This run uses the IHP SG13G2 PDK with a modified .lib file. The gates' delay, capacitance and power values were changed, so the results differ from those of the original IHP SG13G2. The other PDK files (.lef, .gds, wire RC) are unchanged.

`config.mk`:
```
export PLATFORM = ihp-sg13g2
export DESIGN_NAME = apb_master_bridge
export DESIGN_NICKNAME = d
export VERILOG_FILES = /design/src/rtl/apb_pkg.sv /design/src/rtl/apb_master_rsp_reg.sv /design/src/rtl/apb_master_bridge.sv
export SDC_FILE = /design/constraint.sdc
export NUM_CORES = 1
export LEC_CHECK = 0
export ABC_AREA = 1
export BUFFER_PORTS_ARGS = -buffer_cell sg13g2_buf_2
export CAP_MARGIN = 25
export CORE_MARGIN = 22
export CORE_UTILIZATION = 50
export DETAILED_ROUTE_END_ITERATION = 10
export GPL_ROUTABILITY_DRIVEN = 1
export HOLD_SLACK_MARGIN = 0.12
export LIB_FILES = /design/modified/sg13g2_stdcell_typ_1p20V_25C.lib
export PLACE_DENSITY = 0.82
export SETUP_SLACK_MARGIN = 0.15
export SYNTH_ARGS = -nofsm -noshare
export SYNTH_HDL_FRONTEND = slang
export SYNTH_SLANG_ARGS = --single-unit
```
`constraint.sdc`:
```
create_clock -name clk -period 1.85 [get_ports clk]
set_input_delay 0.185 -clock clk [delete_from_list [all_inputs] [get_ports clk]]
set_output_delay 0.185 -clock clk [all_outputs]
set_load 0.02 [all_outputs]
```
`src/rtl/apb_pkg.sv`:
```
// apb_pkg: shared types for the APB requester bridge (FSM states, response entry).
package apb_pkg;
  localparam int APB_DATA_W = 32;
  typedef enum logic [1:0] {IDLE, SETUP, ACCESS, RDWAIT} apb_master_state_t;
  typedef struct packed {
    logic [APB_DATA_W-1:0] rdata;
    logic                  err;
  } apb_rsp_t;
endpackage

```
`src/rtl/apb_master_rsp_reg.sv`:
```
// apb_master_rsp_reg: one-entry response holding register with valid/ready.
module apb_master_rsp_reg
  import apb_pkg::*;
(
  input  logic     clk,
  input  logic     rst,
  input  logic     load,
  input  apb_rsp_t rsp_d,
  input  logic     rsp_ready,
  output logic     rsp_valid,
  output apb_rsp_t rsp_q
);
  always_ff @(posedge clk) begin
    if (rst) begin
      rsp_valid <= 1'b0;
      rsp_q     <= '0;
    end else begin
      rsp_valid <= load || (rsp_valid && !rsp_ready);
      if (load) rsp_q <= rsp_d;
    end
  end
endmodule

```
`src/rtl/apb_master_bridge.sv`:
```
// apb_master_bridge: valid/ready command channel to APB3 SETUP/ACCESS transfers with response channel.
// Define APB_MASTER_LATE_RDATA_EN to sample read data/pslverr one cycle after the completing ACCESS.
module apb_master_bridge
  import apb_pkg::*;
#(
  parameter int addrWidth      = 32,
  parameter int dataWidth      = 32,
  parameter int TIMEOUT_CYCLES = 16
) (
  input  logic                 clk,
  input  logic                 rst,
  input  logic                 cmd_valid,
  output logic                 cmd_ready,
  input  logic [addrWidth-1:0] cmd_addr,
  input  logic                 cmd_write,
  input  logic [dataWidth-1:0] cmd_wdata,
  output logic                 rsp_valid,
  input  logic                 rsp_ready,
  output logic [dataWidth-1:0] rsp_rdata,
  output logic                 rsp_err,
  output logic [addrWidth-1:0] paddr,
  output logic                 pwrite,
  output logic                 psel,
  output logic                 penable,
  output logic [dataWidth-1:0] pwdata,
  input  logic [dataWidth-1:0] prdata,
  input  logic                 pready,
  input  logic                 pslverr
);
  localparam int TW = TIMEOUT_CYCLES > 0 ? $clog2(TIMEOUT_CYCLES + 1) : 1;
  apb_master_state_t state;
  logic [TW-1:0] to_cnt;
  logic timeout, done;
  apb_rsp_t rsp_d, rsp_q;
  assign cmd_ready = !rst && state == IDLE && (!rsp_valid || rsp_ready);
  assign timeout = TIMEOUT_CYCLES != 0 && state == ACCESS && !pready && to_cnt == TW'(TIMEOUT_CYCLES - 1);
`ifdef APB_MASTER_LATE_RDATA_EN
  assign done = timeout || (state == ACCESS && pready && pwrite) || state == RDWAIT;
`else
  assign done = timeout || (state == ACCESS && pready);
`endif
  always_comb begin
    rsp_d.err   = timeout || pslverr;
    rsp_d.rdata = (timeout || pwrite) ? '0 : APB_DATA_W'(prdata);
  end
  always_ff @(posedge clk) begin
    if (rst) begin
      state   <= IDLE;
      psel    <= 1'b0;
      penable <= 1'b0;
      paddr   <= '0;
      pwrite  <= 1'b0;
      pwdata  <= '0;
      to_cnt  <= '0;
    end else begin
      case (state)
        IDLE: if (cmd_valid && cmd_ready) begin
          state  <= SETUP;
          psel   <= 1'b1;
          paddr  <= cmd_addr;
          pwrite <= cmd_write;
          pwdata <= cmd_wdata;
        end
        SETUP: begin
          state   <= ACCESS;
          penable <= 1'b1;
          to_cnt  <= '0;
        end
        ACCESS: if (pready || timeout) begin
          psel    <= 1'b0;
          penable <= 1'b0;
`ifdef APB_MASTER_LATE_RDATA_EN
          state   <= (pready && !pwrite) ? RDWAIT : IDLE;
`else
          state   <= IDLE;
`endif
        end else to_cnt <= to_cnt + TW'(1);
        default: state <= IDLE;
      endcase
    end
  end
  apb_master_rsp_reg u_rsp (
    .clk      (clk),
    .rst      (rst),
    .load     (done),
    .rsp_d    (rsp_d),
    .rsp_ready(rsp_ready),
    .rsp_valid(rsp_valid),
    .rsp_q    (rsp_q)
  );
  assign rsp_rdata = rsp_q.rdata[dataWidth-1:0];
  assign rsp_err   = rsp_q.err;
endmodule

```
`ihp-sg13g2_excerpts/config.mk`:
```
# From ihp-sg13g2/config.mk (excerpt)
# A value set with ?= is a default, which the design's own settings replace.
export DONT_USE_CELLS += \
sg13g2_lgcp_1 \
sg13g2_sighold \
sg13g2_slgcp_1 \
sg13g2_dfrbp_2
export IO_PLACER_V ?= Metal2
export IO_PLACER_H ?= Metal3
export CORE_MARGIN ?= 17.5
export PLACE_DENSITY ?= 0.65
export MIN_ROUTING_LAYER    ?= Metal2
export MAX_ROUTING_LAYER    ?= Metal5
```
`ihp-sg13g2_excerpts/tech.lef`:
```
# From ihp-sg13g2/lef/sg13g2_tech.lef (excerpt)
LAYER Metal2
  TYPE ROUTING ;
  DIRECTION VERTICAL ;
  PITCH 0.48 ;
  WIDTH 0.20 ;
END Metal2
LAYER Metal3
  TYPE ROUTING ;
  DIRECTION HORIZONTAL ;
  PITCH 0.42 ;
  WIDTH 0.20 ;
END Metal3
LAYER Metal4
  TYPE ROUTING ;
  DIRECTION VERTICAL ;
  PITCH 0.48 ;
  WIDTH 0.20 ;
END Metal4
LAYER Metal5
  TYPE ROUTING ;
  DIRECTION HORIZONTAL ;
  PITCH 0.42 ;
  WIDTH 0.20 ;
END Metal5
# From ihp-sg13g2/lef/sg13g2_stdcell.lef (excerpt)
SITE CoreSite
  CLASS CORE ;
  SIZE 0.48 BY 3.78 ;
END CoreSite
```
`ihp-sg13g2_excerpts/setRC.tcl`:
```
# From ihp-sg13g2/setRC.tcl (excerpt)
# kohm/um and pF/um, for estimates until the routed wires are extracted.
set_layer_rc -layer Metal2 -resistance 2.53519E-03 -capacitance 1.69121E-04
set_layer_rc -layer Metal3 -resistance 1.54329E-03 -capacitance 1.82832E-04
set_layer_rc -layer Metal4 -resistance 6.31424E-04 -capacitance 1.66454E-04
set_layer_rc -layer Metal5 -resistance 6.84051E-04 -capacitance 8.57431E-05
set_wire_rc -signal -resistance 2.07259E-03 -capacitance 1.73072E-04
set_wire_rc -clock -resistance 2.48603E-03 -capacitance 1.44812E-04
```
`ihp-sg13g2_excerpts/modified/cells.lib`:
```
/* modified .lib (not the original values) */
/* Excerpt of the modified library that the flow read. It holds, for a selection of cell families,
   the type with the most instances after synthesis (run 1). It also covers part of the worst setup
   path after layout (run 1). Delay tables are given for some arcs of that path, cut to the rows and
   columns near its slews and loads. The other tables are samples, cut to their first index points.
   Everything else is left out. */
/* /design/modified/sg13g2_stdcell_typ_1p20V_25C.lib (modified) */
library (sg13g2_stdcell_typ_1p20V_25C) {
  delay_model : table_lookup;
  capacitive_load_unit (1,pf);
  leakage_power_unit : "1pW";
  time_unit : "1ns";
  voltage_unit : "1V";
  nom_voltage : 1.2;
  power_lut_template (POWER_7x7ds1) {
    variable_1 : input_transition_time;
    variable_2 : total_output_net_capacitance;
  }
  lu_table_template (TIMING_DELAY_7x7ds1) {
    variable_1 : input_net_transition;
    variable_2 : total_output_net_capacitance;
  }
  power_lut_template (passive_POWER_7x1ds1) {
    variable_1 : input_transition_time;
  }
  cell (sg13g2_and3_1) {
    area : 12.7008;
    cell_leakage_power : 74.7976;
    pin (X) {
      direction : "output";
      function : "(A*B*C)";
      timing () {
        related_pin : "A";
        timing_sense : positive_unate;
        timing_type : combinational;
        cell_rise (TIMING_DELAY_7x7ds1) {
          index_1 ("0.0186, 0.0966");
          index_2 ("0.001, 0.0234");
          values ( \
            "0.0656273, 0.120821", \
            "0.088841, 0.144407" \
          );
        }
      }
    }
    pin (A) {
      direction : "input";
      capacitance : 0.00225679;
    }
    pin (B) {
      direction : "input";
      capacitance : 0.00223782;
    }
    pin (C) {
      direction : "input";
      capacitance : 0.00224501;
    }
  }
  cell (sg13g2_buf_1) {
    area : 7.2576;
    cell_leakage_power : 84.9441;
    pin (X) {
      direction : "output";
      function : "A";
      timing () {
        related_pin : "A";
        timing_sense : positive_unate;
        timing_type : combinational;
        cell_fall (TIMING_DELAY_7x7ds1) {
          index_1 ("0.0966, 0.174");
          index_2 ("0.0234, 0.039");
          values ( \
            "0.163456, 0.203648", \
            "0.187984, 0.2283" \
          );
        }
      }
    }
    pin (A) {
      direction : "input";
      capacitance : 0.00278397;
    }
  }
  cell (sg13g2_dfrbpq_1) {
    area : 48.9888;
    cell_leakage_power : 188.891;
    pin (Q) {
      direction : "output";
      function : "IQ";
      timing () {
        related_pin : "CLK";
        timing_sense : non_unate;
        timing_type : rising_edge;
        cell_rise (TIMING_DELAY_7x7ds1) {
          index_1 ("0.0186, 0.0966, 0.174");
          index_2 ("0.001, 0.0234, 0.039");
          values ( \
            "0.110982, 0.157305, 0.188059", \
            "0.137657, 0.184388, 0.215225", \
            "0.155882, 0.202527, 0.233356" \
          );
        }
      }
    }
    pin (CLK) {
      direction : "input";
      capacitance : 0.0034898;
      internal_power () {
        rise_power (passive_POWER_7x1ds1) {
          index_1 ("0.0186, 0.0966, 0.174");
          values ( \
            "0.0156865, 0.0151379, 0.0151754" \
          );
        }
      }
    }
    pin (D) {
      direction : "input";
      capacitance : 0.00178872;
    }
    pin (RESET_B) {
      direction : "input";
      capacitance : 0.00640919;
    }
    ff (IQ,IQN) {
      clear : "RESET_B'";
      clocked_on : "CLK";
      next_state : "D";
    }
  }
  cell (sg13g2_dlygate4sd3_1) {
    area : 16.3296;
    pin (X) {
      direction : "output";
      function : "A";
      timing () {
        related_pin : "A";
        timing_sense : positive_unate;
        timing_type : combinational;
        cell_rise (TIMING_DELAY_7x7ds1) {
          index_1 ("0.0186, 0.0966, 0.174");
          index_2 ("0.001, 0.0234");
          values ( \
            "0.396809, 0.486398", \
            "0.443519, 0.533153", \
            "0.478025, 0.567563" \
          );
        }
      }
    }
    pin (A) {
      direction : "input";
      capacitance : 0.00184715;
    }
  }
  cell (sg13g2_inv_1) {
    area : 5.4432;
    cell_leakage_power : 24.5712;
    pin (Y) {
      direction : "output";
      function : "!(A)";
      timing () {
        related_pin : "A";
        timing_sense : negative_unate;
        timing_type : combinational;
        cell_fall (TIMING_DELAY_7x7ds1) {
          index_1 ("0.0186, 0.0966");
          index_2 ("0.001, 0.0234");
          values ( \
            "0.0169012, 0.061326", \
            "0.0337316, 0.100172" \
          );
        }
      }
    }
    pin (A) {
      direction : "input";
      capacitance : 0.0030395;
    }
  }
  cell (sg13g2_nand2_1) {
    area : 7.2576;
    pin (Y) {
      direction : "output";
      function : "!(A*B)";
      timing () {
        related_pin : "A";
        timing_sense : negative_unate;
        timing_type : combinational;
        cell_rise (TIMING_DELAY_7x7ds1) {
          index_1 ("0.0186, 0.0966, 0.174");
          index_2 ("0.001, 0.0234");
          values ( \
            "0.0156754, 0.0599336", \
            "0.0301569, 0.089364", \
            "0.0373837, 0.112683" \
          );
        }
      }
    }
    pin (A) {
      direction : "input";
      capacitance : 0.00279935;
    }
    pin (B) {
      direction : "input";
      capacitance : 0.00288878;
    }
  }
  cell (sg13g2_nand3_1) {
    area : 9.072;
    cell_leakage_power : 31.3865;
    pin (Y) {
      direction : "output";
      function : "!(A*B*C)";
      internal_power () {
        related_pin : "C";
        rise_power (POWER_7x7ds1) {
          index_1 ("0.0186, 0.0966, 0.174");
          index_2 ("0.001, 0.0234, 0.039");
          values ( \
            "0.00293375, 0.00294861, 0.0028992", \
            "0.00266891, 0.00281552, 0.00280829", \
            "0.00274361, 0.00274516, 0.00278481" \
          );
        }
      }
    }
    pin (A) {
      direction : "input";
      capacitance : 0.00279338;
    }
    pin (B) {
      direction : "input";
      capacitance : 0.00291921;
    }
    pin (C) {
      direction : "input";
      capacitance : 0.00288979;
    }
  }
  cell (sg13g2_nor2b_1) {
    area : 9.072;
    cell_leakage_power : 71.6419;
    pin (Y) {
      direction : "output";
      function : "!(A+!B_N)";
      timing () {
        related_pin : "A";
        timing_sense : negative_unate;
        timing_type : combinational;
        cell_rise (TIMING_DELAY_7x7ds1) {
          index_1 ("0.0186, 0.0966, 0.174");
          index_2 ("0.001, 0.0234");
          values ( \
            "0.0233125, 0.110938", \
            "0.0384477, 0.134218", \
            "0.0466068, 0.156289" \
          );
        }
      }
      internal_power () {
        related_pin : "B_N";
        rise_power (POWER_7x7ds1) {
          index_1 ("0.0186, 0.0966");
          index_2 ("0.001, 0.0234");
          values ( \
            "0.00615583, 0.00639181", \
            "0.00601527, 0.00631732" \
          );
        }
      }
    }
    pin (A) {
      direction : "input";
      capacitance : 0.00271884;
    }
    pin (B_N) {
      direction : "input";
      capacitance : 0.00210731;
    }
  }
  cell (sg13g2_o21ai_1) {
    area : 9.072;
    cell_leakage_power : 59.5208;
    pin (Y) {
      direction : "output";
      function : "!((A1+A2)*B1)";
      timing () {
        related_pin : "A2";
        timing_sense : negative_unate;
        timing_type : combinational;
        cell_rise (TIMING_DELAY_7x7ds1) {
          index_1 ("0.0966, 0.174, 0.3294");
          index_2 ("0.001, 0.0234");
          values ( \
            "0.101961, 0.292311", \
            "0.125909, 0.332682", \
            "0.160458, 0.407731" \
          );
        }
      }
    }
    pin (A1) {
      direction : "input";
      capacitance : 0.0032704;
    }
    pin (A2) {
      direction : "input";
      capacitance : 0.00324038;
    }
    pin (B1) {
      direction : "input";
      capacitance : 0.00311334;
    }
  }
  cell (sg13g2_tiehi) {
    area : 7.2576;
    cell_leakage_power : 40.0656;
    pin (L_HI) {
      direction : "output";
      function : "1";
    }
  }
}
```
Results with the modified .lib:
# ---- After elaboration in Yosys (flattened, before gate mapping)
# Index checks and enable logic that the tools add are counted.
dict set report totals {
  reg_bits 108
  latchBits 0
  mem_bits_rw 0
  rom_bits 0
  input_bits 103
  word_cells 52
  n_memories 0
}
dict set report op_classes {
  n_addsub 1
  n_mul 0
  div 0
  n_lt_le_gt_ge 0
  n_eq_ne 6
  shift 0
  mux 10
  bitwise_logic 0
  n_reduce_logical 25
}
# op count
set op_table {}
lappend op_table {{$mux W32} 1}
lappend op_table {{$pmux W5 S2} 1}
lappend op_table {{$reduce_and A2 Y1} 4}
lappend op_table {{$logic_and A1 B1 Y1} 7}
lappend op_table {{$logic_or A1 B1 Y1} 6}
lappend op_table {{$pmux W2 S3} 1}
lappend op_table {{$add A5 B1 Y5 const B} 1}
lappend op_table {{$eq A5 B4 Y1 const B} 1}
lappend op_table {{$mux W5} 1}
lappend op_table {{$logic_not A1 Y1} 4}
lappend op_table {{$mux W2} 2}
lappend op_table {{$ne A2 B1 Y1 const B} 2}
lappend op_table {{$pmux W1 S2} 2}
lappend op_table {{$reduce_bool A2 Y1} 2}
lappend op_table {{$reduce_and A3 Y1} 1}
lappend op_table {{$eq A2 B1 Y1 const B} 1}
lappend op_table {{$eq A2 B2 Y1 const B} 1}
lappend op_table {{$logic_not A2 Y1} 1}
lappend op_table {{$mux W1} 2}
lappend op_table {{$ne A2 B2 Y1 const B} 1}

# ---- Logic depth before layout (Yosys ltp)
# Gate-level depths: netlist (run 1).
dict set report logic_depth {
  word_depth 6
  mapped_depth 10
  ltp_nobuf 8
}

# ---- By module
# A second synthesis (run 1) with hierarchy kept.
dict set report hier_totals {
  cells_unflattened 539
  area_unflattened_um2 9371.4
}
# module n_inst cells_per_inst area_each_um2 seq_area_each_um2
set modules_own_cells {}
lappend modules_own_cells {apb_master_bridge 1 390 6277.8 3625.2}
lappend modules_own_cells {apb_master_rsp_reg 1 149 3093.6 1665.6}

# ---- Worst setup path before layout (run 1)
# OpenSTA, ideal clock, no wires.
dict set report synth_timing {
  path_type {input to register}
  startpoint {in rst}
  endpoint {reg pwdata[5]}
  setup_ns 0.093
  arrival_ns 0.788
  path_slack_ns 0.969
  path_stages 8
  cell_sequence {buf_4 inv_4 nand4_1 buf_4 buf_8 buf_4 nand3_1 o21ai_1}
}
dict set report synth_via {
  elab_chain_len 5
}
# element line_no
set synth_lines {}
lappend synth_lines {{start: declaration} apb_master_bridge.sv:11} ;# input logic rst,
lappend synth_lines {{$logic_not A1 Y1} apb_master_bridge.sv:35} ;# assign cmd_ready = !rst && state == IDLE && (!rsp_valid || rsp_ready);
lappend synth_lines {{$logic_and A1 B1 Y1 (2 in series)} apb_master_bridge.sv:35}
lappend synth_lines {{$logic_and A1 B1 Y1} apb_master_bridge.sv:57} ;# IDLE: if (cmd_valid && cmd_ready) begin
lappend synth_lines {{$reduce_and A2 Y1 (no source line)} n/a}
lappend synth_lines {{end signal: assignment} apb_master_bridge.sv:62} ;# pwdata <= cmd_wdata;
lappend synth_lines {{end: declaration} apb_master_bridge.sv:25} ;# output logic [dataWidth-1:0] pwdata,
# Parallel ways exist; a longest one is shown, timed or not.
# A chain may end at the register's enable or synchronous reset.

# ---- Worst setup path after layout (run 1)
dict set report layout_timing {
  startpoint {in rsp_ready}
  endpoint {reg pwdata[29]}
}
dict set report layout_via {
  elab_chain_len 4
}
# element line_no
set layout_lines {}
lappend layout_lines {{start: declaration} apb_master_bridge.sv:18} ;# input logic rsp_ready,
lappend layout_lines {{$logic_or A1 B1 Y1} apb_master_bridge.sv:35}
lappend layout_lines {{$logic_and A1 B1 Y1} apb_master_bridge.sv:35}
lappend layout_lines {{$logic_and A1 B1 Y1} apb_master_bridge.sv:57}
lappend layout_lines {{$reduce_and A2 Y1 (no source line)} n/a}
# Every way passes these cells.

# ---- Use of the excerpt's cells after synthesis (run 1)
# cell_type count area_um2
set synth_cell_usage {}
lappend synth_cell_usage {dfrbpq_1 108 5290.8}
lappend synth_cell_usage {inv_1 76 413.7}
lappend synth_cell_usage {nor2b_1 75 680.4}
lappend synth_cell_usage {nand3_1 66 598.8}
lappend synth_cell_usage {o21ai_1 65 589.7}
lappend synth_cell_usage {buf_1 24 174.2}
lappend synth_cell_usage {nand2_1 10 72.6}
lappend synth_cell_usage {and3_1 1 12.7}
lappend synth_cell_usage {tiehi 1 7.3}
lappend synth_cell_usage {{other types (10)} 116 1143.1}
lappend synth_cell_usage {{all cells} 542 8983.1}

# ---- Slew, load and delay along the final worst setup path (run 1)
# Loads are pin plus wire capacitance. Wire resistance can move a delay away from a plain table lookup.
dict set report layout_path_start {
  path_type {input to register}
  input_arrival_ns 0.1850
}
# cell_type pins edge_in_out input_wire_delay_ns in_slew_ns fanout load_cap_pF cell_delay_ns
set layout_arcs {}
lappend layout_arcs {dlygate4sd3_1 {A -> X} {rise -> rise} 0.0001 0.0002 1 0.0073 0.4110}
lappend layout_arcs {buf_2 {A -> X} {rise -> rise} 0.0001 0.0571 1 0.0035 0.0901}
lappend layout_arcs {inv_1 {A -> Y} {rise -> fall} 0.0000 0.0245 1 0.0046 0.0256}
lappend layout_arcs {nand2_1 {A -> Y} {fall -> rise} 0.0000 0.0180 2 0.0119 0.0370}
lappend layout_arcs {nand4_1 {A -> Y} {rise -> fall} 0.0002 0.0417 4 0.0180 0.1394}
lappend layout_arcs {buf_1 {A -> X} {fall -> fall} 0.0003 0.1547 8 0.0363 0.2146}
lappend layout_arcs {buf_1 {A -> X} {fall -> fall} 0.0006 0.1364 8 0.0311 0.1959}
lappend layout_arcs {o21ai_1 {A2 -> Y} {fall -> rise} 0.0002 0.1181 1 0.0042 0.1369}
lappend layout_arcs {dlygate4sd3_1 {A -> X} {rise -> rise} 0.0000 0.1050 1 0.0049 0.4628}
dict set report layout_path_end {
  arrival_ns 1.9000
  t_required_ns 2.1898
  path_slack_ns 0.2898
}

Results with the modified .lib:
==> results.md, run 1 <==
Layout:
- The number of antenna diodes in the final layout is 0.
- For this run, the post-layout net count is 1111.
- The area growth from synthesis to layout is 54.9%.
- Counting the fill cells in the layout gives approximately 700.
- The share of cells above drive strength 1 is 0.226.

STA:
- After routing, the total negative slack on setup checks comes to 0 ns.
- Setup slack closes at just under 0.3 ns.
- The final critical delay including setup and external delays is approximately 1.6 ns.
- Clock skew on the completed layout was measured at around 0.004 ns.
- The number of hold violations in the final report is 0.
- Based on the critical path, the design can be clocked at up to 0.641 GHz.
- Setup repair after global routing left no endpoint under its margin.
- For the pin with the worst max-slew slack, the measured transition is ~0.25 ns.
- The total count of max-transition violations in the final report is 0.
- The max-fanout violation count is 1.
- The ratio of final minimum period to clock period is 0.843.
- Setup violations remaining at the end of the flow were counted as 0.
- The relative slew slack is 0.900.

Worst setup path:
- The count of cells along the worst register-to-register path is 10.
- The launch instance of the worst register-to-register path is to_cnt[0].
- The setup check on the worst reg-to-reg path leaves a slack of ~0.31 ns.
- The data arrival time at the worst-slack endpoint is ~1.9 ns.
- The setup path with the least slack is of type in -> reg.
- STA puts the critical path data required time at between 2 and 2.5 ns.
- The reg-to-reg critical path endpoint is u_rsp.rsp_q[4].
- The launching element of the worst setup path is rsp_ready.
- The worst setup path is captured at a register.
- The critical path startpoint category is an input port.
- The most critical setup path has its endpoint at pwdata[29].
- The maximum fanout encountered on the critical timing path is 8.

Routing:
- For this block, the initial DRC count from the detailed router was slightly above 300.
- Dividing the detail-routed via count by the number of cells gives about 5.
- The first detailed-routing pass ran for 4 iterations.
- In the routed design, unresolved DRC markers number 0.
- The routed layout has ~5200 vias.
- The number of nets still failing antenna checks after routing is 0.
- The final wirelength is between 20000 and 30000 microns.
- Dividing the detail-routed wire length by the instance count gives 25.5 microns.

Clocking:
- TritonCTS built the clock tree.
- In this run the clock root is driven by a buf_4.
- CTS built an H-tree with a depth of 4.
- The number of clock sinks seen by CTS is between 100 and 150.
- Clock latency on the worst-skew pair, taken at its later pin, is between 0.4 and 0.5 ns.
- Clock tree synthesis inserted a total of 17 buffers.
- The buffer depth of the longest clock path is 2.
- After clock tree synthesis, the clock-pin slew on the worst setup and hold paths is roughly 0.05 ns.

Global route:
- The routing usage on Metal3 is 0.156.
- For this run, global-route usage on Metal2 was measured as 0.294.
- The largest net degree at the start of global routing is 17.
- The first global-routing pass estimated roughly 38000 microns of wire.
- The via count of the first global-routing pass is 5276.
- The initial antenna violation count came to 0.
- The global-route layer with the greatest usage is Metal2.
- The Metal4 layer usage reported by global route is 0.00305.
- The total congestion overflow after global routing is 0.
- Across every metal layer, demand over resource in global routing totals 0.109.

Placed design:
- The count of input and output buffers is a little over 200.
- The congestion estimate from routability-driven global placement came to slightly above 0.6.
- OpenSTA, run right after detailed placement, puts the worst setup slack at between 0.5 and 0.6 ns.
- The half-perimeter wire length after placement is approximately 17000 microns.

Floorplanning:
- The starting utilization of the core area is 0.507.
- The floorplan step defined a die boundary enclosing ~32000 sq um.
- The count of inserted tapcells is 0.
- The number of placement rows is 35.
- The die outline width is between 150 and 200 microns.
- The placeable core region is ~18000 sq um.
- Measured along the y axis, the die boundary spans between 150 and 200 microns.
- The number of ports placed on the die boundary is approximately 210.

Logic synthesis:
- After synthesis, the cell types taking the most area are dfrbpq_1 59%, nor2b_1 7.6%, nand3_1 6.7%.
- Each instance of the synthesized netlist takes up on average around 17 sq um.
- Of the synthesized area, sequential elements account for 0.589.
- The distinct cell type count after synthesis is 19.
- Counting instances in the post-synthesis netlist gives the leading cell types as 108 x dfrbpq_1, 76 x inv_1, 75 x nor2b_1, 66 x nand3_1, 65 x o21ai_1.
- The area fraction of the dominant cell type after synthesis is 0.589.
- Of all cell types, the one taking the most synthesized area is dfrbpq_1.
- The number of synthesis warnings is 1.
- The cell area after technology mapping is between 8000 and 9000 sq um.
- The number of register bits inferred by synthesis is 108.
- The cell count after synthesis is about 540.
- The leading cell type by number of instances after synthesis is dfrbpq_1.
- For this run, the leading register cell type out of synthesis is dfrbpq_1.

Power and ir drop:
- The leakage power figure is between 0.2 and 0.25 uW.
- Of the total power, the share spent switching nets is 0.144.
- The power density of the placed cells is ~510 nW/um^2.
- The internal power of the cells totals 6080 uW.
- The peak supply drop is 0.0136 V.
- The design draws 7100 uW.
- The part of the total power dissipated in the clock network is 0.223.
- The combinational share of power is 0.108.
- The share of total power dissipated in sequential elements is 0.668.
- The total net switching power is 1020 uW.

Flow run:
- The number of max-cap violations is 0.

Min path:
- The min-delay analysis places its worst path in the category in -> reg.
- The worst hold path was traced through 5 stages.

Status:
- The checks that failed: max-fanout violations.
- The run finished, with violations left.
[metrics by stage]
stage	area [sq um]	util	instances	hold slack, ns
floorplan	9760	-	649	0.178
global placement	11600	0.654	872	0.191
detailed placement	11600	0.654	872	0.200
CTS	13900	0.785	1008	0.120
global route	13900	0.785	1010	0.122
finish	13900	0.785	1010	0.132
[what timing repair did]
| item | 4_1_cts | 5_1_grt |
|---|---|---|
| gates resized for setup | 0 | 0 |
| endpoints found under the hold margin | 104 | 0 |
| endpoints found under the setup margin | 0 | 2 |
| setup buffers | 0 | 2 |
| hold buffers | 115 | 0 |
[worst min-delay path by stage]
| stage | from | slack (ns) | end |
|---|---|---|---|
| after CTS | rst | 0.12 | paddr[16] |
| final | rst | 0.13 | paddr[16] |
| after global routing | rst | 0.12 | paddr[16] |
| after detailed placement | to_cnt[4] | 0.20 | to_cnt[4] |
| after floorplan | to_cnt[4] | 0.18 | to_cnt[4] |
| after global placement | to_cnt[4] | 0.19 | to_cnt[4] |
[worst max-delay path, cell delays in order]
cell,delay (ns)
dlygate4sd3_1,0.41
buf_2,0.09
inv_1,0.03
nand2_1,0.04
nand4_1,0.14
buf_1,0.21
buf_1,0.20
o21ai_1,0.14
dlygate4sd3_1,0.46
[power by group through the flow]
stage               clock [uW]  combinational (uW)  sequential, uW
global placement             0                 540            4800
detailed placement           0                 552            4810
CTS                       1620                 744            4740
floorplan                    0                 233            4860
finish                    1590                 770            4750
global route              1700                 821            4750
[registers in the layout, indices dropped and copies added, names as in the netlist]
register,flops
u_rsp.rsp_q,33
penable,1
psel,1
state,2
pwrite,1
to_cnt,5
u_rsp.rsp_valid,1
paddr,32
pwdata,32
[logic make-up after synthesis]
group	synth area share
other	0.000808
AOI/OAI and AO/OA	0.0656
DFF	0.589
buffers and inverters	0.0984
and+or+nand+nor	0.246
[layer usage]
layer / vias to the layer above / wire length, microns / share of wire
Metal2: 2368 / 13900 / 0.54
Metal5: - / 39 / 0.0015
Metal3: 167 / 10700 / 0.42
Metal1: 2657 / - / -
Metal4: 2 / 1080 / 0.042
[cells in the final DEF, fill, tap and decap left out]
cell           instances
nor3_1                 9
inv_2                  1
inv_4                  1
buf_1                 62
nor4_1                 1
nand4_1               33
inv_1                 76
nand2_2                1
buf_2                208
nand2_1               10
buf_4                  1
tiehi                108
and3_1                 1
nor2_1                53
nor2b_1               75
dlygate4sd3_1        115
o21ai_1               65
nand3_1               66
buf_8                 16
dfrbpq_1             108
[layout make-up]
cell class | count | area [sq um] | area share
timing repair buffer | 381 | 4180 | 0.300
multi-input combinational | 314 | 2800 | 0.201
inverter | 78 | 432 | 0.0310
tie | 108 | 784 | 0.0563
clock buffer | 21 | 428 | 0.0308
sequential | 108 | 5290 | 0.380
(Power assumes the default switching activity.)
==> inputs of run 2 (changes only) <==
--- a/config.mk
+++ b/config.mk
@@ -5,16 +5,16 @@
 export SDC_FILE = /design/constraint.sdc
 export NUM_CORES = 1
 export LEC_CHECK = 0
-export ABC_AREA = 1
+export ABC_AREA = 0
 export BUFFER_PORTS_ARGS = -buffer_cell sg13g2_buf_2
 export CAP_MARGIN = 25
 export CORE_MARGIN = 22
-export CORE_UTILIZATION = 50
+export CORE_UTILIZATION = 45
 export DETAILED_ROUTE_END_ITERATION = 10
 export GPL_ROUTABILITY_DRIVEN = 1
 export HOLD_SLACK_MARGIN = 0.12
 export LIB_FILES = /design/modified/sg13g2_stdcell_typ_1p20V_25C.lib
-export PLACE_DENSITY = 0.82
+export PLACE_DENSITY = 0.78
 export SETUP_SLACK_MARGIN = 0.15
 export SYNTH_ARGS = -nofsm -noshare
 export SYNTH_HDL_FRONTEND = slang
==> constraint.sdc (replaced) <==
create_clock -name clk -period 1.35 [get_ports clk]
set_input_delay 0.135 -clock clk [delete_from_list [all_inputs] [get_ports clk]]
set_output_delay 0.135 -clock clk [all_outputs]
set_load 0.02 [all_outputs]
Results with the modified .lib:
==> run 2 against run 1 <==
Against the previous run: the flow still finishes with violations (max-fanout violations); first-iteration DRC count is 9.3% lower; sequential power grew 37%; core utilization down 6.6 points; worst setup slack worse by 0.086 ns; register-to-register slack worse by 0.11 ns; combinational power increased by 35%.
==> results.md, run 2 <==
Logic synthesis:
- For this run, the number of Yosys warnings is 1.
- The cell count after synthesis is a little under 500.
- dfrbpq_1 is the most common cell in the netlist.
- The largest family of logic cells by synthesized area is simple AND/OR/NAND/NOR gates.
- The synthesized-area fraction occupied by xor and xnor cells is 0.
- The commonest cells after synthesis are 108 x dfrbpq_1, 100 x nand2_1, 100 x o21ai_1, 68 x nand2b_1, 38 x inv_1.
- Dividing the synthesized area by the synthesized cell count gives about 18 sq um.
- Ranked by total cell area, the synthesized netlist is headed by dfrbpq_1 62%, o21ai_1 11%, nand2_1 8.5%.
- The number of different library cells used by synthesis comes to 22.
- Of the post-synthesis cell area, the part taken by muxes is 0.00213.
- The area fraction of the dominant cell type after synthesis is 0.620.
- Among all flip-flop cells after synthesis, the most frequent one is dfrbpq_1.
- The biggest area contributor in the post-synthesis netlist is dfrbpq_1.
- In this run the cell area of the synthesized design comes to roughly 8500 sq um.
- The fraction of the mapped netlist area in compound gates is 0.115.
- Of the synthesized area, sequential elements account for 0.620.
- The simple-gate area share of the yosys netlist is 0.195.
- Counting flops and latches in the post-synthesis netlist gives roughly 110.

STA:
- Setup repair after global routing left no endpoint under its margin.
- Setup violations remaining at the end of the flow were counted as 0.
- The accumulated negative setup slack is 0 ns.
- For the pin with the worst max-slew slack, the measured transition is approximately 0.27 ns.
- The total count of max-transition violations in the final report was 0.
- After layout, the worst setup slack is just over 0.2 ns.
- The final critical delay including setup and external delays is roughly 1.1 ns.
- The number of hold violations in the final report is 0.
- The clock arrives with 0.00474 ns of skew.
- The ratio of final minimum period to clock period is 0.849.
- Static timing analysis puts the maximum clock frequency at 0.873 GHz.
- Measured against its own limit, the worst slew margin works out to 0.894.
- The max-fanout violation count is 1.

Floorplanning:
- The vertical extent of the die is ~180 microns.
- The count of inserted tapcells is 0.
- The number of placement rows is 36.
- The die outline width is around 180 microns.
- The die footprint is 33000 sq um.
- The core region is 18700 sq um.
- The initial utilization of the core area, before any placement, comes to 0.457.
- In this run the count of I/O pins placed on the die edge is approximately 210.

Layout:
- The antenna diode count is 0.
- After the flow finishes, the layout carries non-filler instances totaling 944.
- The area overhead of the layout relative to synthesis is 57.4%.
- More flip-flops sit in one register than any other, and that register is u_rsp.rsp_q.
- The register with the most flip-flops in the layout has 33 of them.
- The library cells used most frequently in the layout, excluding fill and tap cells, are 212 x buf_2, 108 x tiehi, 107 x dfrbpq_1, 105 x dlygate4sd3_1.
- The net count of the finished layout is between 1000 and 1500.
- For this run, the share of the core covered by cells in the final layout is 0.719.
- The share of cells above drive strength 1 is 0.253.
- The most common cell after layout, fill and taps aside is buf_2.
- In the final layout, the registers with the most flip-flops are u_rsp.rsp_q x33, paddr x32, pwdata x32.

Power and ir drop:
- The leakage power figure is 0.294 uW.
- The peak supply drop is 0.00859 V.
- Cell internal power was estimated by the tool at about 8400 uW.
- The share of power burned in registers is 0.668.
- The total net switching power is around 1400 uW.
- The switching share of power is 0.141.
- The combinational share of power is 0.107.
- The power density of the placed cells is 724 nW/um^2.
- Of the total power, the clock network draws 0.225.

Routing:
- For this block, wires on Metal2 add up to approximately 13000 microns.
- Once detail routing completed, the nets flagged for antenna violations numbered 0.
- The detailed-route wire length per cell is roughly 27 microns.
- The first detailed-routing pass took 4 iterations.
- Summing over every cut layer, the via total after detailed routing is slightly below 5000.
- The post-detailed-route DRC marker count is 0.
- The final wirelength is 25000 microns.
- The via count normalized by instance count is around 5.1.
- The total length of routed Metal3 wires is 10900 microns.
- After the first detailed-routing iteration, the DRC count stood at between 200 and 300.
- The wire length on Metal4 is around 1000 microns.

Worst setup path:
- The launch instance of the worst register-to-register path is state[0].
- The critical path startpoint category is a register.
- Data arrives at the worst endpoint at around 1.5 ns.
- Counting cells, the worst reg-to-reg path comes to 7.
- The critical path is of the reg -> reg type.
- The setup slack on the worst flop-to-flop path is 0.20 ns.
- In this run the worst path has a maximum fanout of 8.
- The category of the worst setup path capture point is a register.
- Walking the worst path, the cells encountered are or2_1 > nor4_2 > buf_8 > buf_8 > buf_1 > nand2_1 > o21ai_1.
- The worst register-to-register path ends at pwdata[0].
- At the worst endpoint, the required time is 1.68 ns.
- By instance count, the cell type seen most on the critical path is buf_8.
- The slowest stage of the critical path is the buf_1 cell.
- On the worst path, the slowest cell contributes a delay of about 0.18 ns.

Global route:
- The initial antenna violation count is 0.
- The via count of the first global-routing pass was about 5000.
- The first global-routing pass estimated ~37000 microns of wire.
- Entering global routing, the biggest net connects 17 pins.
- For this run, global-route usage on Metal4 was measured as 0.00640.
- In the global route stage, Metal2 resource usage came out at 0.258.
- The total congestion overflow after global routing is 0.
- The global routing usage summed across all routing layers is 0.102.
- The global-route layer with the greatest usage is Metal2.
- In the global route stage, Metal3 resource usage came out at 0.156.

Clocking:
- The clock network latency to the later pin of the worst-skew pair is around 0.44 ns.
- The number of buffers created by CTS is 17.
- The number of clock sinks seen by CTS is between 100 and 150.
- The H-tree depth is 4.
- TritonCTS built the clock tree.
- The tree is rooted in a buf_4.
- After clock tree synthesis, the clock-pin slew on the worst setup and hold paths is around 0.050 ns.
- The buffer depth of the longest clock path is 2.

Placed design:
- The congestion estimate from routability-driven global placement came to ~0.62.
- After detailed placement, the design holds a cell count of about 800.
- Prior to clock tree synthesis, the placed netlist has a worst setup slack of 0.0818 ns.
- In this run the tool buffered the top-level ports with 204 buffer cells.
- The half-perimeter wire length after placement is 17000 microns.

Status:
- The flow ran to the end, but the final reports show violations.
- The checks that failed: max-fanout violations.

Min path:
- The startpoint identified for the worst hold timing path is to_cnt[1].
- The endpoint with the worst hold slack is to_cnt[1].
- Along the worst hold path, the cell count comes to 2.
- The class of the most critical hold timing path is reg -> reg.

Flow run:
- Max-cap violations in this run came to 0.
run 2: cell count changes in the layout (fill, tap and decap cells not counted), moves of 10 or more:
cell           before  now
buf_1              62   38
nor2_1             53    8
nand4_1            33    1
nand2_1            10  100
o21ai_1            65  100
nor2b_1            75    6
inv_1              76   38
nand3_1            66    2
nand2b_1            0   68
dlygate4sd3_1     115  105
run 2: what timing repair did:
item | 4_1_cts | 5_1_grt
setup buffers | 0 | 1
endpoints found under the hold margin | 108 | 0
hold buffers | 106 | 0
endpoints found under the setup margin | 5 | 32
pin swaps | 0 | 2
gates resized for setup | 1 | 5
run 2: final cells by class:
| class | count | area [sq um] |
|---|---|---|
| Clock buffer | 21 | 428 |
| Fill cell | 784 | 5250 |
| Timing Repair Buffer | 359 | 4050 |
| Sequential cell | 108 | 5290 |
| Multi-Input combinational cell | 310 | 2680 |
| Tie cell | 108 | 784 |
| Inverter | 38 | 207 |
run 2: worst max-delay path: cells and delay by family (launching register included):
kind	cells	cell delay, ns
buffers and inverters	3	0.44
AO/OA/AOI/OAI	1	0.07
flip-flops	1	0.16
AND/OR/NAND/NOR	3	0.38
run 2: logic make-up (layout without fill, tap and decap cells):
family          Yosys count  after routing
simple gates            201            201
other cells               1            108
mux                       1              1
compound gates          108            108
buf+inv                  68            418
flops                   108            108
run 2: stage by stage:
stage | area, sq um | power [uW] | hold slack (ns)
after floorplan | 9310 | 6970 | 0.187
final | 13400 | 9730 | 0.211
after global placement | 11200 | 7320 | 0.201
after CTS | 13400 | 9730 | 0.208
after global routing | 13400 | 9960 | 0.225
after detailed placement | 11200 | 7340 | 0.199
run 2: layer usage:
| layer | vias to the layer above | part of all wire |
|---|---|---|
| Metal2 | 2257 | 0.52 |
| Metal5 | - | 0 |
| Metal3 | 124 | 0.44 |
| Metal4 | 0 | 0.041 |
| Metal1 | 2452 | - |
run 2: worst max path at each step:
stage	endpoint	start
after detailed placement	pwdata[26]	rst
after global routing	state[0]	state[0]
after global placement	u_rsp.rsp_q[5]	pready
after CTS	pwdata[26]	rst
after floorplan	paddr[21]	state[0]
final	pwdata[0]	state[0]
run 2: power groups by stage:
| stage | logic [uW] | clock network [uW] | registers, uW |
|---|---|---|---|
| after floorplan | 307 | 0 | 6660 |
| after global placement | 744 | 0 | 6580 |
| after detailed placement | 757 | 0 | 6590 |
| after CTS | 1010 | 2230 | 6490 |
| after global routing | 1110 | 2340 | 6500 |
| final | 1040 | 2180 | 6500 |
==> inputs of run 3 (changes only) <==
==> constraint.sdc (replaced) <==
create_clock -name clk -period 1 [get_ports clk]
set_input_delay 0.1 -clock clk [delete_from_list [all_inputs] [get_ports clk]]
set_output_delay 0.1 -clock clk [all_outputs]
set_load 0.02 [all_outputs]
Results with the modified .lib:
==> run 3 against run 2 <==
Against the previous run: the flow finishes with violations (negative hold slack, max-fanout violations, negative setup slack); cell count up 4.0%; clock skew up 0.0036 ns; sequential power up 36%; maximum frequency up 11%; routed wire length up 27%; total power up 47%; combinational power up 110%; count of clock-buffer cells in the layout up 11; critical path type unchanged; sequential share of layout area down 6.4 points; worst setup slack worse by 0.23 ns; first-iteration DRC count up 68%; largest power group unchanged; sequential cell count unchanged.
==> results.md, run 3 (synthesis gave the netlist of run 2 again) <==
Layout:
- For this run, the share of the core covered by cells in the final layout is 0.862.
- The flip-flop count of the largest register, all copies and words added is 33.
- After filler insertion, the fill cell instance count of the layout stands at 473.
- The final standard cell area without fillers is between 15000 and 20000 sq um.
- The antenna diode count is 0.
- The net count of the finished layout is about 1100.
- The share of cells above drive strength 1 is 0.402.
- Leaving out fill and tap cells, the most frequent cells in the layout are 169 x buf_2, 108 x tiehi, 100 x o21ai_1, 99 x dlygate4sd3_1, 97 x dfrbpq_1.
- Ranked by flip-flop count, first place goes to u_rsp.rsp_q.
- The most common cell after layout, fill and taps aside is buf_2.
- The area overhead of the layout relative to synthesis is 88.6%.
- In the final layout, the registers with the most flip-flops are u_rsp.rsp_q x33, paddr x32, pwdata x32.

Floorplanning:
- The die footprint is around 33000 sq um.
- The starting utilization of the core area is 0.457.
- The floorplan has 36 rows.
- The design received a total of 0 well taps at floorplan.
- The die outline width is about 180 microns.
- During I/O placement, the number of pins put on the boundary was ~210.
- The die is about 180 microns tall.
- After floorplanning, the core was sized to cover about 19000 sq um.

Worst setup path:
- The category of the worst setup path capture point is a register.
- The critical path is of the reg -> reg type.
- The critical path startpoint category is a register.
- The setup slack on the worst flop-to-flop path is -0.03 ns.
- For the worst setup path, the data arrival time is between 1 and 1.5 ns.
- The maximum fanout encountered on the critical timing path is 8.
- At the worst endpoint, the required time is ~1.3 ns.

Power and ir drop:
- In this run the static leakage power is ~0.26 uW.
- Power spread over the standard cell area amounts to slightly below 900 nW/um^2.
- VDD sags by at most 0.0211 V.
- After layout, the design draws a total of around 14000 uW.

Global route:
- Entering global routing, the biggest net connects 17 pins.
- The via count of the first global-routing pass is roughly 5200.
- The total congestion overflow after global routing is 0.
- For this run, the total global-route usage over all layers was measured as 0.109.
- The first global-routing pass estimated 40000 microns of wire.
- The initial antenna violation count was 0.

Min path:
- The worst hold path belongs to the class in -> reg.

STA:
- The count of final setup violators is 4.
- The total count of max-transition violations in the final report was 0.
- The actual slew at the worst max-slew pin is 0.262 ns.
- The max-fanout violation count is 1.
- The relative slew slack is 0.896.
- Across all hold checks on the routed design, the worst slack comes to -0.121 ns.
- Setup repair after global routing could not meet its margin everywhere.
- The final worst clock skew is 0.00830 ns.
- Derived from the worst setup path, the maximum achievable clock frequency is slightly below 1 GHz.
- The number of hold violations in the final report is 1.
- The ratio of final minimum period to clock period is 1.03.
- In the post-route analysis, the smallest setup slack over all paths is -0.0297 ns.
- The final critical delay including setup and external delays is 1.03 ns.

Placed design:
- During placement, the flow inserted port buffers numbering approximately 200.
- At the end of routability-driven placement, the weighted congestion stood at between 0.6 and 0.7.
- The half-perimeter wire length after placement is between 15000 and 20000 microns.
- The cell area after placement is ~12000 sq um.
- The post-placement setup slack is 0.00105 ns.

Routing:
- The total routed wire length on the Metal2 layer is about 17000 microns.
- The routed via count is roughly 5500.
- The routed design uses 12500 microns of Metal3 wire.
- The length of the first detailed-routing pass in iterations is 7.
- The via count normalized by instance count is roughly 5.6.
- The final wirelength is 31900 microns.
- The detailed-route wire length per cell is 32.5 microns.
- Detailed routing placed a total of 2160 microns of wire on Metal4.
- The post-detailed-route DRC marker count is 0.
- The violation count after the first detailed-routing iteration is about 460.
- In this run the remaining antenna-violating nets after routing total 0.

Clocking:
- Clock-pin slew was measured on the worst setup and hold paths at 0.05 ns.
- TritonCTS built the clock tree.
- The number of clock sinks seen by CTS is about 110.
- The number of buffers created by CTS is 17.
- The H-tree was split into 4 levels.
- The buffer depth of the longest clock path is 2.
- The root buffer selected by CTS is buf_4.
- The hold buffer count at cts is 100.
- The clock network latency to the later pin of the worst-skew pair is around 0.44 ns.

Flow run:
- Max-cap violations in this run came to 0.

Status:
- The final reports fail on negative hold slack, max-fanout violations, negative setup slack.
- The flow ran to the end, but the final reports show violations.
-- run 3: per-layer routing --
layer	part of all wire	global-route usage	up-vias
Metal5	0.000063	0	-
Metal4	0.068	0.00558	2
Metal3	0.39	0.157	271
Metal2	0.54	0.288	2663
Metal1	-	-	2533
-- run 3: area by class of cell --
class	count	area, sq um	share of cell area
flip-flops and latches	108	5310	0.330
repair buffers	386	6260	0.389
multi-input cells	310	3030	0.188
clock buffers	32	508	0.0316
inverters	38	207	0.0128
tie cells	108	784	0.0487
-- run 3: report_power, final --
group          switching [uW]  internal, uW  total [uW]
registers                 136          8680        8820
clock network            1320          1940        3260
logic                     752          1430        2180
total                    2210         12100       14300
-- run 3: repair_timing --
item / 4_1_cts / 5_1_grt
gates resized for setup: 107 / 132
hold endpoints to repair: 106 / 3
setup buffers: 10 / 10
endpoints found under the setup margin: 101 / 152
pin swaps: 70 / 45
-- run 3: worst paths after layout --
kind | startpoint | cells after the start | end
worst max-delay path | state[0] | 7 | paddr[17]
worst min-delay path | rsp_ready | 4 | u_rsp.rsp_valid
worst max register to register | state[0] | 7 | paddr[17]
worst min register to register | to_cnt[1] | 2 | to_cnt[1]
-- run 3: worst max-delay path, cell delays in order (launching register included) --
cell,delay [ns]
dfrbpq_2,0.14
or2_1,0.15
nor4_2,0.10
buf_8,0.19
buf_16,0.13
buf_16,0.09
nand2_2,0.03
o21ai_1,0.08
-- run 3: metrics by stage --
step	TNS (ns)	std cells
2_1_floorplan	0	594
3_3_place_gp	0	830
3_5_place_dp	0	830
4_1_cts	-0.0179	972
5_1_grt	-2.45	982
6_report	-0.0768	982
